<file path="src/rtl/debounce_pkg.sv">
// Shared types and constants for the push-button debounce path.
package debounce_pkg;

  typedef enum logic [1:0] {
    RELEASED     = 2'd0,
    PRESS_WAIT   = 2'd1,
    PRESSED      = 2'd2,
    RELEASE_WAIT = 2'd3
  } debounce_state_e;

  // 20 ms at 50 MHz
  localparam int DEFAULT_DEBOUNCE_CYCLES = 1000000;

endpackage

</file>
<file path="src/rtl/sync_2ff.sv">
// Single-bit two-flop synchroniser for asynchronous pads, with a selectable reset value.
module sync_2ff #(
  parameter bit RESET_VAL = 1'b1
) (
  input  logic clk,
  input  logic rst_n,
  input  logic d,
  output logic q
);

  logic s1;

  always_ff @(posedge clk or negedge rst_n) begin
    if (!rst_n) begin
      s1 <= RESET_VAL;
      q  <= RESET_VAL;
    end else begin
      s1 <= d;
      q  <= s1;
    end
  end

endmodule

</file>
<file path="src/rtl/button_debounce.sv">
// Debounces an active-low push-button: synchronised level, press/release strobes and a toggle flag.
module button_debounce
  import debounce_pkg::*;
#(
  parameter int DEBOUNCE_CYCLES = DEFAULT_DEBOUNCE_CYCLES,
  parameter int CNT_W           = $clog2(DEBOUNCE_CYCLES)
) (
  input  logic            CLOCK_50,
  input  logic            reset_n,
  input  logic            btn_n,
  output logic            btn_level,
  output logic            press_pulse,
  output logic            release_pulse,
  output logic            toggle_state,
  output debounce_state_e state_dbg
);

  localparam logic [CNT_W-1:0] CNT_MAX = CNT_W'(DEBOUNCE_CYCLES - 1);

  logic            s2;
  debounce_state_e state_q, state_d;
  logic [CNT_W-1:0] cnt_q, cnt_d;
  logic            accept_press, accept_release;
  logic            level_d, toggle_d;

  sync_2ff #(.RESET_VAL(1'b1)) u_sync (
    .clk   (CLOCK_50),
    .rst_n (reset_n),
    .d     (btn_n),
    .q     (s2)
  );

  always_ff @(posedge CLOCK_50 or negedge reset_n) begin
    if (!reset_n) begin
      state_q <= RELEASED;
      cnt_q   <= '0;
    end else begin
      state_q <= state_d;
      cnt_q   <= cnt_d;
    end
  end

  // Any sample of the opposite level while waiting restarts qualification.
  always_comb begin
    state_d = state_q;
    cnt_d   = cnt_q;
    case (state_q)
      RELEASED: begin
        if (!s2) begin
          state_d = PRESS_WAIT;
          cnt_d   = '0;
        end
      end
      PRESS_WAIT: begin
        if (s2) begin
          state_d = RELEASED;
          cnt_d   = '0;
        end else if (cnt_q == CNT_MAX) begin
          state_d = PRESSED;
          cnt_d   = '0;
        end else begin
          cnt_d = cnt_q + 1'b1;
        end
      end
      PRESSED: begin
        if (s2) begin
          state_d = RELEASE_WAIT;
          cnt_d   = '0;
        end
      end
      RELEASE_WAIT: begin
        if (!s2) begin
          state_d = PRESSED;
          cnt_d   = '0;
        end else if (cnt_q == CNT_MAX) begin
          state_d = RELEASED;
          cnt_d   = '0;
        end else begin
          cnt_d = cnt_q + 1'b1;
        end
      end
      default: begin
        state_d = RELEASED;
        cnt_d   = '0;
      end
    endcase
  end

  always_comb begin
    accept_press   = (state_q == PRESS_WAIT)   && !s2 && (cnt_q == CNT_MAX);
    accept_release = (state_q == RELEASE_WAIT) &&  s2 && (cnt_q == CNT_MAX);
    level_d        = btn_level;
    if (accept_press)   level_d = 1'b1;
    if (accept_release) level_d = 1'b0;
    toggle_d       = toggle_state ^ accept_press;
  end

  // Strobes are loaded every cycle, so they drop on the edge after they rise.
  always_ff @(posedge CLOCK_50 or negedge reset_n) begin
    if (!reset_n) begin
      btn_level     <= 1'b0;
      press_pulse   <= 1'b0;
      release_pulse <= 1'b0;
      toggle_state  <= 1'b0;
    end else begin
      btn_level     <= level_d;
      press_pulse   <= accept_press;
      release_pulse <= accept_release;
      toggle_state  <= toggle_d;
    end
  end

  assign state_dbg = state_q;

endmodule

</file>
<file path="config.mk">
export PLATFORM = asap7
export DESIGN_NAME = button_debounce
export DESIGN_NICKNAME = d
export VERILOG_FILES = /design/src/rtl/debounce_pkg.sv /design/src/rtl/sync_2ff.sv /design/src/rtl/button_debounce.sv
export SDC_FILE = /design/constraint.sdc
export NUM_CORES = 1
export LEC_CHECK = 0
export BUFFER_PORTS_ARGS = -buffer_cell BUFx4_ASAP7_75t_R
export CAP_MARGIN = 20
export CORE_MARGIN = 1
export CORE_UTILIZATION = 64
export CORNER = BC
export DETAILED_ROUTE_END_ITERATION = 10
export GPL_ROUTABILITY_DRIVEN = 0
export PLACE_DENSITY = 0.85
export SYNTH_ARGS = -nofsm -noshare
export SYNTH_HDL_FRONTEND = slang
export SYNTH_SLANG_ARGS = --single-unit
</file>
<file path="constraint.sdc">
# times in ps, capacitances in fF
create_clock -name CLOCK_50 -period 360 [get_ports CLOCK_50]
set_input_delay 72 -clock CLOCK_50 [delete_from_list [all_inputs] [get_ports CLOCK_50]]
set_output_delay 72 -clock CLOCK_50 [all_outputs]
set_load 2 [all_outputs]
</file>
* After elaboration in Yosys (flattened, before gate mapping)
Index checks and enable logic that the tools add are counted.
Word-level totals: register bits 28, bits of input ports 3, output and inout port bits 6, logic and storage cells 42
Operators by class: add/sub/neg operators 1, equal/unequal tests 8, mux-type cells 15, bitwise logic cells 1, reduce and logical (&&, ||, !) cells 9
Operator list (count):
- 2-to-1 mux 20 bit | 5
- case mux 20 bit (4 select lines) | 1
- adder 20 x 1 -> 20 bit, second input constant | 1
- == test 20 bit, second input constant | 1
- 2-to-1 mux 2 bit | 6
- case mux 2 bit (4 select lines) | 1
- == test 2 bit, second input constant | 2
- logical AND 1 bit | 4
- AND reduction 4 bit | 1
- != test 3 x 2 -> 1 bit, second input constant | 1
- != test 3 bit, second input constant | 1
- == test 2 x 1 -> 1 bit, second input constant | 1
- logical NOT 2 bit | 1
- 2-to-1 mux 1 bit | 2
- != test 2 x 1 -> 1 bit, second input constant | 1
- != test 2 bit, second input constant | 1
- AND reduction 2 bit | 1
- nonzero test 2 bit | 1
- logical NOT 1 bit | 1
- XOR 1 bit | 1

* Depth between registers and ports, before layout
Gate-level depths: netlist (run 1).
word-level depth 5, depth in mapped cells 6, gate-level depth less buffers 5

* Modules after synthesis
A second synthesis (run 1) with hierarchy kept.
Second synthesis, totals: cell total of the unflattened synthesis 153, area total of the unflattened synthesis 23.503 um^2
By module, submodules not included:
- button_debounce | times used 1, cells each 148, area each 22.555 um^2
- sync_2ff | times used 1, cells each 5, area each 0.948 um^2

* Worst setup path before layout (run 1)
OpenSTA, ideal clock, no wires.
path type register to register, start register cnt_q[6], end register cnt_q[17], library setup time 14.6 ps, data arrival time 187.0 ps, required time 345.4 ps, slack 158.3 ps, cell stages (with the launch flop) 6, path buffers 0, cells stage by stage DFFASRHQNx1 OR5x1 OR3x1 OR3x1 XOR2x2 AND2x2
On the way: longest elaborated chain between the ends 4, elaborated cells on any way between the ends 6, those cells by class add/sub: 1; eq/ne: 1; mux: 4
Ends and longest elaborated chain:
- start, declared | RTL line button_debounce.sv:22 | logic [CNT_W-1:0] cnt_q, cnt_d;
- start signal, assigned | RTL line button_debounce.sv:39 | cnt_q <= cnt_d;
- adder 20 x 1 -> 20 bit or == test 20 bit (tied branches)
- 2-to-1 mux 20 bit * | RTL line button_debounce.sv:58, button_debounce.sv:75
- 2-to-1 mux 20 bit, on equally long branches | RTL line button_debounce.sv:72, button_debounce.sv:55
- case mux 20 bit (4 select lines) * | RTL line button_debounce.sv:47 | case (state_q)
Every way passes the cells marked *; elsewhere a longest branch is shown, timed or not. A chain may end at the register's enable or synchronous reset.

* Worst setup path after layout (run 1)
start register cnt_q[0], end register cnt_q[9]
The elaborated chain is that of the path after synthesis.

==> metrics.txt, run 1 <==
Area Overhead vs Synth 15.9%; synthesis warning total 1; drt drc 0; Critical Path Sink Type flop; area leader, netlist DFFASRHQNx1; post-synthesis cell count 125; Slew @ Worst Pin 93.7 ps; Post-Place Cell Area 23.1 µm²; first-pass GRT wire length 486 µm; headroom to the max-slew limit 70.7%; Psw 45.0 µW; Crit path largest cell delay 60 ps; M4 wire len 21 µm; Peak supply drop 4.14 mV; post-synth cell types 27; Diodes inserted 0; Tcrit/Tclk final 63.0%; total die area 58.3 µm²; Critical Path RT 388 ps; WP buf/inv 0; proportion of layout cells with a drive suffix above 1 26.1%; Yosys reg bits 28; fin util 78.3%; Die W 7.63 µm; All-Layer GR Usage 6.29%; Clock Latency Late Sink 38 ps; Fin Setup TNS 0 ps; unrepaired setup endpoints after global routing false; min Tclk post-route 227 ps; Num Clock Sinks 28; Post-CTS Repair Setup Buffers 0; Worst Skew 3.93 ps; Final Hold Viols 0; I/O pins 9; total grt overflow 0; P_leak 10.1 nW; worst-path maximum fanout 13; MaxCap Viol Count 0; router iterations before antenna repair 2; CP Launch Type flop; # hold bufs at CTS 0; clk root buf BUFx2; # rows 20; routed wire length 277 µm; Slowest cell on crit path DFFASRHQNx1; Seq/Total Area, Yosys 52.3%; FMAX 4.41 GHz; CTS tree built; most frequent CP cell OR4x1; DRT iter0 DRCs 22; final net count 165; commonest non-fill, non-tap cells in the layout DFFASRHQNx1, TIEHIx1, INVx1; CTS-repair resized insts 0; Avg Inst Size Synth 0.162 µm²; pwr/cell area 6070 nW/µm²; Routed WL per cell 1.38 µm; fin. max-slew vios 0; mapped cell area 20.3 µm²; final instance area 23.5 µm²; Net Sw Frac 31.5%; clock network fraction of total power 40.0%; Starting Density 67.6%; vias per cell 5.99; status finished, final reports clean; largest net degree at the start of global routing 29; vias in the first global route 1105; kind of critical path reg2reg; wl on M2 102 µm; HP Class reg2reg; Top delay family on crit path simple AND/OR/NAND/NOR gates; Synth area leaders DFFASRHQNx1, OAI21x1, AND3x1, XOR2x2, AND2x2; chip height 7.63 µm; Synth top area share 52.3%; TritonCTS Buffers 3; IO Port Bufs 8; Final HPWL DP 214 µm; CTS clock-pin slew for the worst setup and hold paths 33 ps; WL M3 148 µm; Int Power 97.8 µW; Arr. time, crit path 254 ps; DR vias 1203; Gate power share 9.8%; Final ANT Viol Nets 0; Clock Path Buffers 2; # setup viols final 0; crit-path cells OR4x1 -> AO211x2 -> OR4x1 -> XOR2x2 -> AND2x2; area of the core 30.0 µm²; CTS H-tree depth 1; Sequential Power Share 50.2%
## routing by layer
metal	GRT usage, %	part of all wire, %
M4	1.63	7.6
M6	0	0
M5	1.52	1.4
M3	12.9	53
M7	0	0
M2	14.7	37
## power by group through the flow
stage	Clock [mW]	Sequential, mW	Combinational (mW)
floorplan	0	0.0736	0.0111
global placement	0	0.0738	0.0137
detailed placement	0	0.0739	0.0138
CTS	0.0582	0.0716	0.0138
global route	0.0621	0.0718	0.0147
finish	0.0572	0.0716	0.0140
## registers in the layout, summed over array words and instances (netlist names)
name           flops
btn_level          1
cnt_q             20
press_pulse        1
release_pulse      1
state_dbg          2
toggle_state       1
u_sync.q           1
u_sync.s1          1
## Yosys cell counts, drive strengths merged
| cell | count |
|---|---|
| OAI21 | 9 |
| OR2 | 5 |
| DFFASRHQN | 28 |
| OA21 | 2 |
| AO211 | 1 |
| AO21 | 2 |
| NOR2 | 5 |
| OA211 | 3 |
| XOR2 | 6 |
| TIEHI | 1 |
| OR5 | 1 |
| AND5 | 1 |
| NAND2 | 5 |
| AND4 | 3 |
| AND3 | 13 |
| INV | 12 |
| XNOR2 | 3 |
| BUF | 3 |
| AND2 | 8 |
| AOI211 | 1 |
| OR4 | 5 |
| OR3 | 8 |
## path summary, 6_finish.rpt
check                               start        end  slack, ps  cells after the start
worst max-delay path             cnt_q[0]   cnt_q[9]        133                      5
worst min-delay path            u_sync.s1   u_sync.q         32                      1
worst max register to register   cnt_q[0]   cnt_q[9]        133                      5
worst min register to register  u_sync.s1   u_sync.q         32                      1
max in group asynchronous         reset_n   u_sync.q        288                      1
min in group asynchronous         reset_n  cnt_q[12]         37                      1
## worst reg2reg max path: stages (launching register included)
cell and delay, ps:
DFFASRHQNx1 60, OR4x1 38, AO211x2 35, OR4x1 40, XOR2x2 28, AND2x2 15
## kinds of logic (layout without fill, tap and decap cells)
group | after synthesis | in the layout | share of synthesized area (%)
flops | 28 | 28 | 52.3
compound gates | 18 | 18 | 10.8
simple gates | 54 | 54 | 25.3
buf+inv | 15 | 24 | 4.24
xor+xnor | 9 | 9 | 7.18
other cells | 1 | 28 | 0.215
## through the flow
| step | hold WS [ps] | setup slack (ps) | power, mW | std cells |
|---|---|---|---|---|
| finish | 32.1 | 133 | 0.143 | 201 |
| global route | 31.4 | 127 | 0.149 | 201 |
| CTS | 31.9 | 135 | 0.144 | 201 |
| detailed placement | 31.6 | 139 | 0.0877 | 197 |
| global placement | 30.9 | 141 | 0.0874 | 197 |
| floorplan | 30.8 | 158 | 0.0847 | 152 |
## area by class of cell
type	instances	area [µm²]
clock buffer	4	0.394
fill	123	6.50
inverter	12	0.525
multi-input combinational	81	8.79
sequential	28	10.6
tap	40	1.17
tie	28	1.22
timing repair buffer	8	0.816
No activity file was read; power rests on OpenSTA's default activity.
==> run 2: changes to the inputs <==
--- a/config.mk
+++ b/config.mk
@@ -5,14 +5,15 @@
 export SDC_FILE = /design/constraint.sdc
 export NUM_CORES = 1
 export LEC_CHECK = 0
+export ABC_AREA = 1
 export BUFFER_PORTS_ARGS = -buffer_cell BUFx4_ASAP7_75t_R
 export CAP_MARGIN = 20
 export CORE_MARGIN = 1
-export CORE_UTILIZATION = 64
+export CORE_UTILIZATION = 61
 export CORNER = BC
 export DETAILED_ROUTE_END_ITERATION = 10
 export GPL_ROUTABILITY_DRIVEN = 0
-export PLACE_DENSITY = 0.85
+export PLACE_DENSITY = 0.81
 export SYNTH_ARGS = -nofsm -noshare
 export SYNTH_HDL_FRONTEND = slang
 export SYNTH_SLANG_ARGS = --single-unit
==> constraint.sdc (replaced) <==
# times in ps, capacitances in fF
create_clock -name CLOCK_50 -period 215 [get_ports CLOCK_50]
set_input_delay 43 -clock CLOCK_50 [delete_from_list [all_inputs] [get_ports CLOCK_50]]
set_output_delay 43 -clock CLOCK_50 [all_outputs]
set_load 2 [all_outputs]
==> run 2 against run 1 <==
Net effect:
- fmax grew 11%
- setup slack lost 120 ps
- sequential share of layout area shrank 11 points
- non-clock buffer count grew 9
- clock skew is essentially flat
- sequential cell count is the same
- first-iteration DRC count shrank 50%
- via count grew 35%
- clock-buffer cell count shrank 1
- critical endpoint is now cnt_q[17]
- largest cell class is now multi-input gates
- largest power group is now combinational cells
- highest routed layer unchanged
==> metrics.txt, run 2 <==
commonest non-fill, non-tap cell in the layout NOR2x1; area of the core 43.4 µm² (+44%); Synth area leaders DFFASRHQNx1, NOR2x1, NAND2x1, XOR2x2, NOR2x2; fin cells 287 (+43%); Slowest cell on crit path DFFASRHQNx1; Area Overhead vs Synth 13.2%; post-synthesis cell count 197 (+58%); All-Layer GR Usage 7.14% (+0.86 points); CTS tree built; fin. max-slew vios 0 (unchanged); CP Launch Type flop; Num Clock Sinks 28 (unchanged); IO Port Bufs 8 (unchanged); clk root buf BUFx2; fillers 232 (+89%); Starting Density 64.1% (-3.5 points); R2R cell count 7 (+2); Final HPWL DP 332 µm (+55%); largest net degree at the start of global routing 29 (unchanged); FMAX 4.90 GHz (+11%); Avg Inst Size Synth 0.141 µm² (-13%); status finished, final reports clean; Final Hold Viols 0 (unchanged); total grt overflow 0 (unchanged); Crit path largest cell delay 59 ps (about the same); Yosys reg bits 28 (unchanged); Levels on crit path 7 (+2); CTS H-tree depth 1 (unchanged); most common cell in the netlist NOR2x1; Peak supply drop 4.70 mV (+13%); first-pass GRT wire length 702 µm (+44%); worst-path maximum fanout 5 (-8); vias per cell 5.66 (-5.4%); kind of critical path reg2reg; Biggest register cnt_q; DR vias 1625 (+35%); asr flop ratio synth 100% (unchanged); Arr. time, crit path 230 ps (-24 ps); Critical Path RT 241 ps (-147 ps); most frequent CP cell NOR2x2; DRT iter0 DRCs 11 (-50%); fin util 72.5% (-5.8 points); chip height 8.75 µm (+15%); headroom to the max-slew limit 78.9% (+8.2 points); crit-path cells NOR2x2 -> NAND2x1 -> NOR2x2 -> NAND2x1 -> NOR2x1 -> XOR2x2 -> NOR2x2; post-synth cell types 28 (+3.7%); Slew @ Worst Pin 67.6 ps (-26.1 ps); pwr/cell area 16100 nW/µm² (+170%); Post-synth top cells NOR2x1, DFFASRHQNx1, NAND2x1, INVx1, XOR2x2; # rows 24 (+20%); TritonCTS Buffers 3 (unchanged); Largest register FFs 20 (unchanged); Seq/Total Area, Yosys 38.2% (-14 points); Worst Skew 3.96 ps (+0.0274 ps); Top delay family on crit path simple AND/OR/NAND/NOR gates; synthesis warning total 1 (unchanged); WHS Path Cells 1 (unchanged); Main synth FF type DFFASRHQNx1; CTS clock-pin slew for the worst setup and hold paths 36 ps (+3 ps); router iterations before antenna repair 2 (unchanged); drt drc 0 (unchanged); Tcrit/Tclk final 94.9% (+32 points); proportion of layout cells with a drive suffix above 1 26.8% (+0.69 points); dpl ws 19.7 ps (-119 ps); # setup viols final 0 (unchanged); Diodes inserted 0 (unchanged); unrepaired setup endpoints after global routing false; I/O pins 9 (unchanged); final net count 243 (+47%); WP buf/inv 0 (unchanged); P_leak 14.8 nW (+46%); Routed WL per cell 1.41 µm (+2.4%); routed wire length 405 µm (+46%); register area 10.6 µm² (unchanged); area of the multi-input gates 15.0 µm² (+70%); worst setup margin 10.9 ps (-122 ps); MaxCap Viol Count 0 (unchanged); HP Class in2reg; Clock Path Buffers 2 (unchanged); # hold bufs at CTS 0 (unchanged); commonest non-fill, non-tap cells in the layout NOR2x1, NAND2x1, DFFASRHQNx1, TIEHIx1, INVx1; Die W 8.75 µm (+15%); Critical Path Sink Type flop; Synth top area share 38.2% (-14 points); Post-CTS Repair Setup Buffers 0 (unchanged); Final ANT Viol Nets 0 (unchanged); placed cells 283 (+44%); vias in the first global route 1523 (+38%); min Tclk post-route 204 ps (-22.6 ps); area leader, netlist DFFASRHQNx1; mapped cell area 27.8 µm² (+37%); Clock Latency Late Sink 39 ps (+2 ps); total die area 76.6 µm² (+31%); CTS-repair resized insts 0 (unchanged); Fin Setup TNS 0 ps (unchanged)
## run 2: cell count changes after synthesis, sizes merged, moves of 5 or more
cell | previous run | this run
OR4 | 5 | 0
AND3 | 13 | 6
INV | 12 | 28
NAND3 | 0 | 8
NAND2 | 5 | 29
OR2 | 5 | 0
OR3 | 8 | 3
XOR2 | 6 | 14
NOR2 | 5 | 46
## run 2: through the flow
step / cell area [µm²] / hold slack [ps] / total power, mW
floorplan: 29.0 / 17.2 / 0.399
global placement: 31.2 / 31.7 / 0.425
detailed placement: 31.2 / 32.6 / 0.428
CTS: 31.5 / 3.00 / 0.509
global route: 31.5 / 1.43 / 0.521
finish: 31.5 / 3.31 / 0.506
## run 2: layout make-up
cell class | instances | area share [%]
clock inverter | 1 | 0.232
inverter | 28 | 4.12
tie | 28 | 3.89
multi-input combinational | 134 | 47.6
sequential | 28 | 33.7
tap | 48 | 4.45
clock buffer | 3 | 0.695
timing repair buffer | 17 | 5.28
## run 2: worst paths after layout
kind	endpoint	slack, ps	startpoint
max reg2reg	cnt_q[17]	11	cnt_q[0]
max	cnt_q[17]	11	cnt_q[0]
max in group asynchronous	u_sync.s1	179	reset_n
min reg2reg	u_sync.q	32	u_sync.s1
min in group asynchronous	state_dbg[0]	7	reset_n
min	u_sync.s1	3	btn_n
## run 2: routing by layer
layer	routed length (µm)	GRT usage, %	share of wire (%)	up-vias
M1	-	-	-	652
M2	154	15.9	38	908
M3	215	15.3	53	55
M4	26	1.34	6.4	10
M5	8	2.08	2.0	0
M6	0	0	0	0
M7	0	0	0	-
## run 2: where the power goes
group	switching [mW]	internal, mW
Combinational	0.173	0.0943
Clock	0.0613	0.0221
Sequential	0.0174	0.138
Total	0.252	0.254
## run 2: cells by family (layout without fill, tap and decap cells)
logic type,count (synthesis),after routing,share of synthesized area (%)
other cells,1,28,0.157
xor+xnor,16,16,9.23
simple gates,99,99,36.5
compound gates,19,19,8.08
flops,28,28,38.2
buf+inv,34,49,7.81
## run 2: worst reg2reg max path, stage by stage (launching register included)
cell and delay, ps:
DFFASRHQNx1 59, NOR2x2 18, NAND2x1 22, NOR2x2 20, NAND2x1 18, NOR2x1 20, XOR2x2 26, NOR2x2 7
==> run 3: changes to the inputs <==
--- a/config.mk
+++ b/config.mk
@@ -13,7 +13,7 @@
 export CORNER = BC
 export DETAILED_ROUTE_END_ITERATION = 10
 export GPL_ROUTABILITY_DRIVEN = 0
-export PLACE_DENSITY = 0.81
+export PLACE_DENSITY = 0.82
 export SYNTH_ARGS = -nofsm -noshare
 export SYNTH_HDL_FRONTEND = slang
 export SYNTH_SLANG_ARGS = --single-unit
==> run 3 against run 2 <==
Net effect:
- die area stayed put
- critical path type unchanged
- largest cell class unchanged
- highest routed layer unchanged
- sequential power hardly changed
- cell area is 0.74% higher
- hold slack improved by 0.91 ps
==> metrics.txt, run 3 (synthesis results as in run 2) <==
R2R cell count 8 (+1); # rows 24 (unchanged); Final ANT Viol Nets 0 (unchanged); Slew @ Worst Pin 69.6 ps (+1.99 ps); total power 512 µW (+1.2%); proportion of layout cells with a drive suffix above 1 27.4% (+0.61 points); Peak supply drop 5.64 mV (+20%); commonest non-fill, non-tap cells in the layout NOR2x1, NAND2x1, DFFASRHQNx1, TIEHIx1, INVx1; DRT iter0 DRCs 31 (+20); Setup crit start cnt_q[11]; area of the core 43.4 µm² (unchanged); unrepaired setup endpoints after global routing false; Biggest register cnt_q; CTS-repair resized insts 0 (unchanged); router iterations before antenna repair 4 (+2); Area Overhead vs Synth 14.0%; R2R setup slack 14 ps (+3 ps); Clock Path Buffers 2 (unchanged); All-Layer GR Usage 7.20% (+0.058 points); # hold bufs at CTS 0 (unchanged); M4 wire len 28 µm (+7.7%); HP Class in2reg; hold worst-path end u_sync.s1; Clock Latency Late Sink 40 ps (about the same); drt drc 0 (unchanged); TritonCTS Buffers 3 (unchanged); fin util 73.1% (+0.54 points); DR vias 1609 (-0.98%); worst-path maximum fanout 11 (+6); Starting Density 64.1% (unchanged); # setup viols final 0 (unchanged); Die W 8.75 µm (unchanged); Arr. time, crit path 226 ps (-4 ps); Routed WL per cell 1.38 µm (-1.9%); Num Clock Sinks 28 (unchanged); Final HPWL DP 316 µm (-4.9%); CTS tree built; end of the worst register-to-register path cnt_q[3]; FMAX 4.98 GHz (+1.6%); final net count 245 (+0.82%); Critical Path Sink Type flop; I/O pins 9 (unchanged); chip height 8.75 µm (unchanged); Worst Min Path Start btn_n; Critical Path RT 240 ps (about the same); Final Hold Viols 0 (unchanged); largest net degree at the start of global routing 29 (unchanged); Fin Setup TNS 0 ps (unchanged); WL M3 210 µm (-2.3%); status finished, final reports clean; Post-CTS Repair Setup Buffers 0 (unchanged); CTS clock-pin slew for the worst setup and hold paths 36 ps (about the same); IO Port Bufs 8 (unchanged); wl on M2 155 µm (+0.65%); total grt overflow 0 (unchanged); first-pass GRT wire length 700 µm (-0.28%); WHS Path Cells 1 (unchanged); MaxCap Viol Count 0 (unchanged); clk root buf BUFx2; Tcrit/Tclk final 93.5% (-1.5 points); fillers 239 (+3.0%); P_leak 15.2 nW (+2.6%); kind of critical path reg2reg; CTS H-tree depth 1 (unchanged); Worst Skew 4.75 ps (+0.794 ps); fin. max-slew vios 0 (unchanged); Diodes inserted 0 (unchanged); routed wire length 400 µm (-1.2%); pwr/cell area 16100 nW/µm² (+0.46%); total die area 76.6 µm² (unchanged); vias per cell 5.57 (-1.7%); r2r startpoint cnt_q[11]; headroom to the max-slew limit 78.3% (-0.62 points); Largest register FFs 20 (unchanged); commonest non-fill, non-tap cell in the layout NOR2x1; min Tclk post-route 201 ps (-3.21 ps); vias in the first global route 1558 (+2.3%); CP Launch Type flop
## run 3: worst max-delay path by stage
stage | endpoint | slack (ps)
floorplan | cnt_q[13] | 17
global placement | cnt_q[17] | 22
detailed placement | cnt_q[17] | 18
CTS | cnt_q[17] | 15
global route | cnt_q[3] | 8
finish | cnt_q[3] | 14
## run 3: per-stage QoR
step                hold WS (ps)  setup WS [ps]  cell area, µm²  std cells
floorplan                   17.2           17.4            29.0        224
global placement            32.0           21.7            31.4        285
detailed placement          32.1           18.5            31.4        285
CTS                         3.14           14.8            31.7        289
global route                1.51           7.52            31.7        289
finish                      4.22           14.1            31.7        289
## run 3: final cells by class
cell class                      instances  area (µm²)  area share, %
Clock buffer                            3       0.219          0.690
Clock inverter                          1      0.0729          0.230
Inverter                               28        1.30           4.09
Multi-Input combinational cell        134        15.0           47.2
Sequential cell                        28        10.6           33.5
Tap cell                               48        1.40           4.42
Tie cell                               28        1.22           3.86
Timing Repair Buffer                   19        1.90           5.98
## run 3: worst max-delay path, stage by stage (launching register included)
cell and delay [ps]:
DFFASRHQNx1 60, NAND2x1 20, INVx1 9, NAND2x1 15, NOR3x1 16, AOI21x1 18, NOR2x2 9, BUFx6f 20
NOR2x2 9
## run 3: layer usage
metal / track usage (%) / share of wire [%] / vias to the layer above
M1: - / - / 656
M2: 16.7 / 39 / 895
M3: 15.0 / 53 / 50
M4: 1.72 / 7.0 / 8
M5: 1.52 / 1.3 / 0
M6: 0 / 0 / 0
M7: 0 / 0 / -
## run 3: where the power goes
part	total, mW	switching [mW]	internal, mW	leakage (nW)
clock	0.0832	0.0610	0.0222	0.179
sequential	0.156	0.0186	0.138	2.87
combinational	0.272	0.174	0.0983	12.1
total	0.512	0.254	0.258	15.2
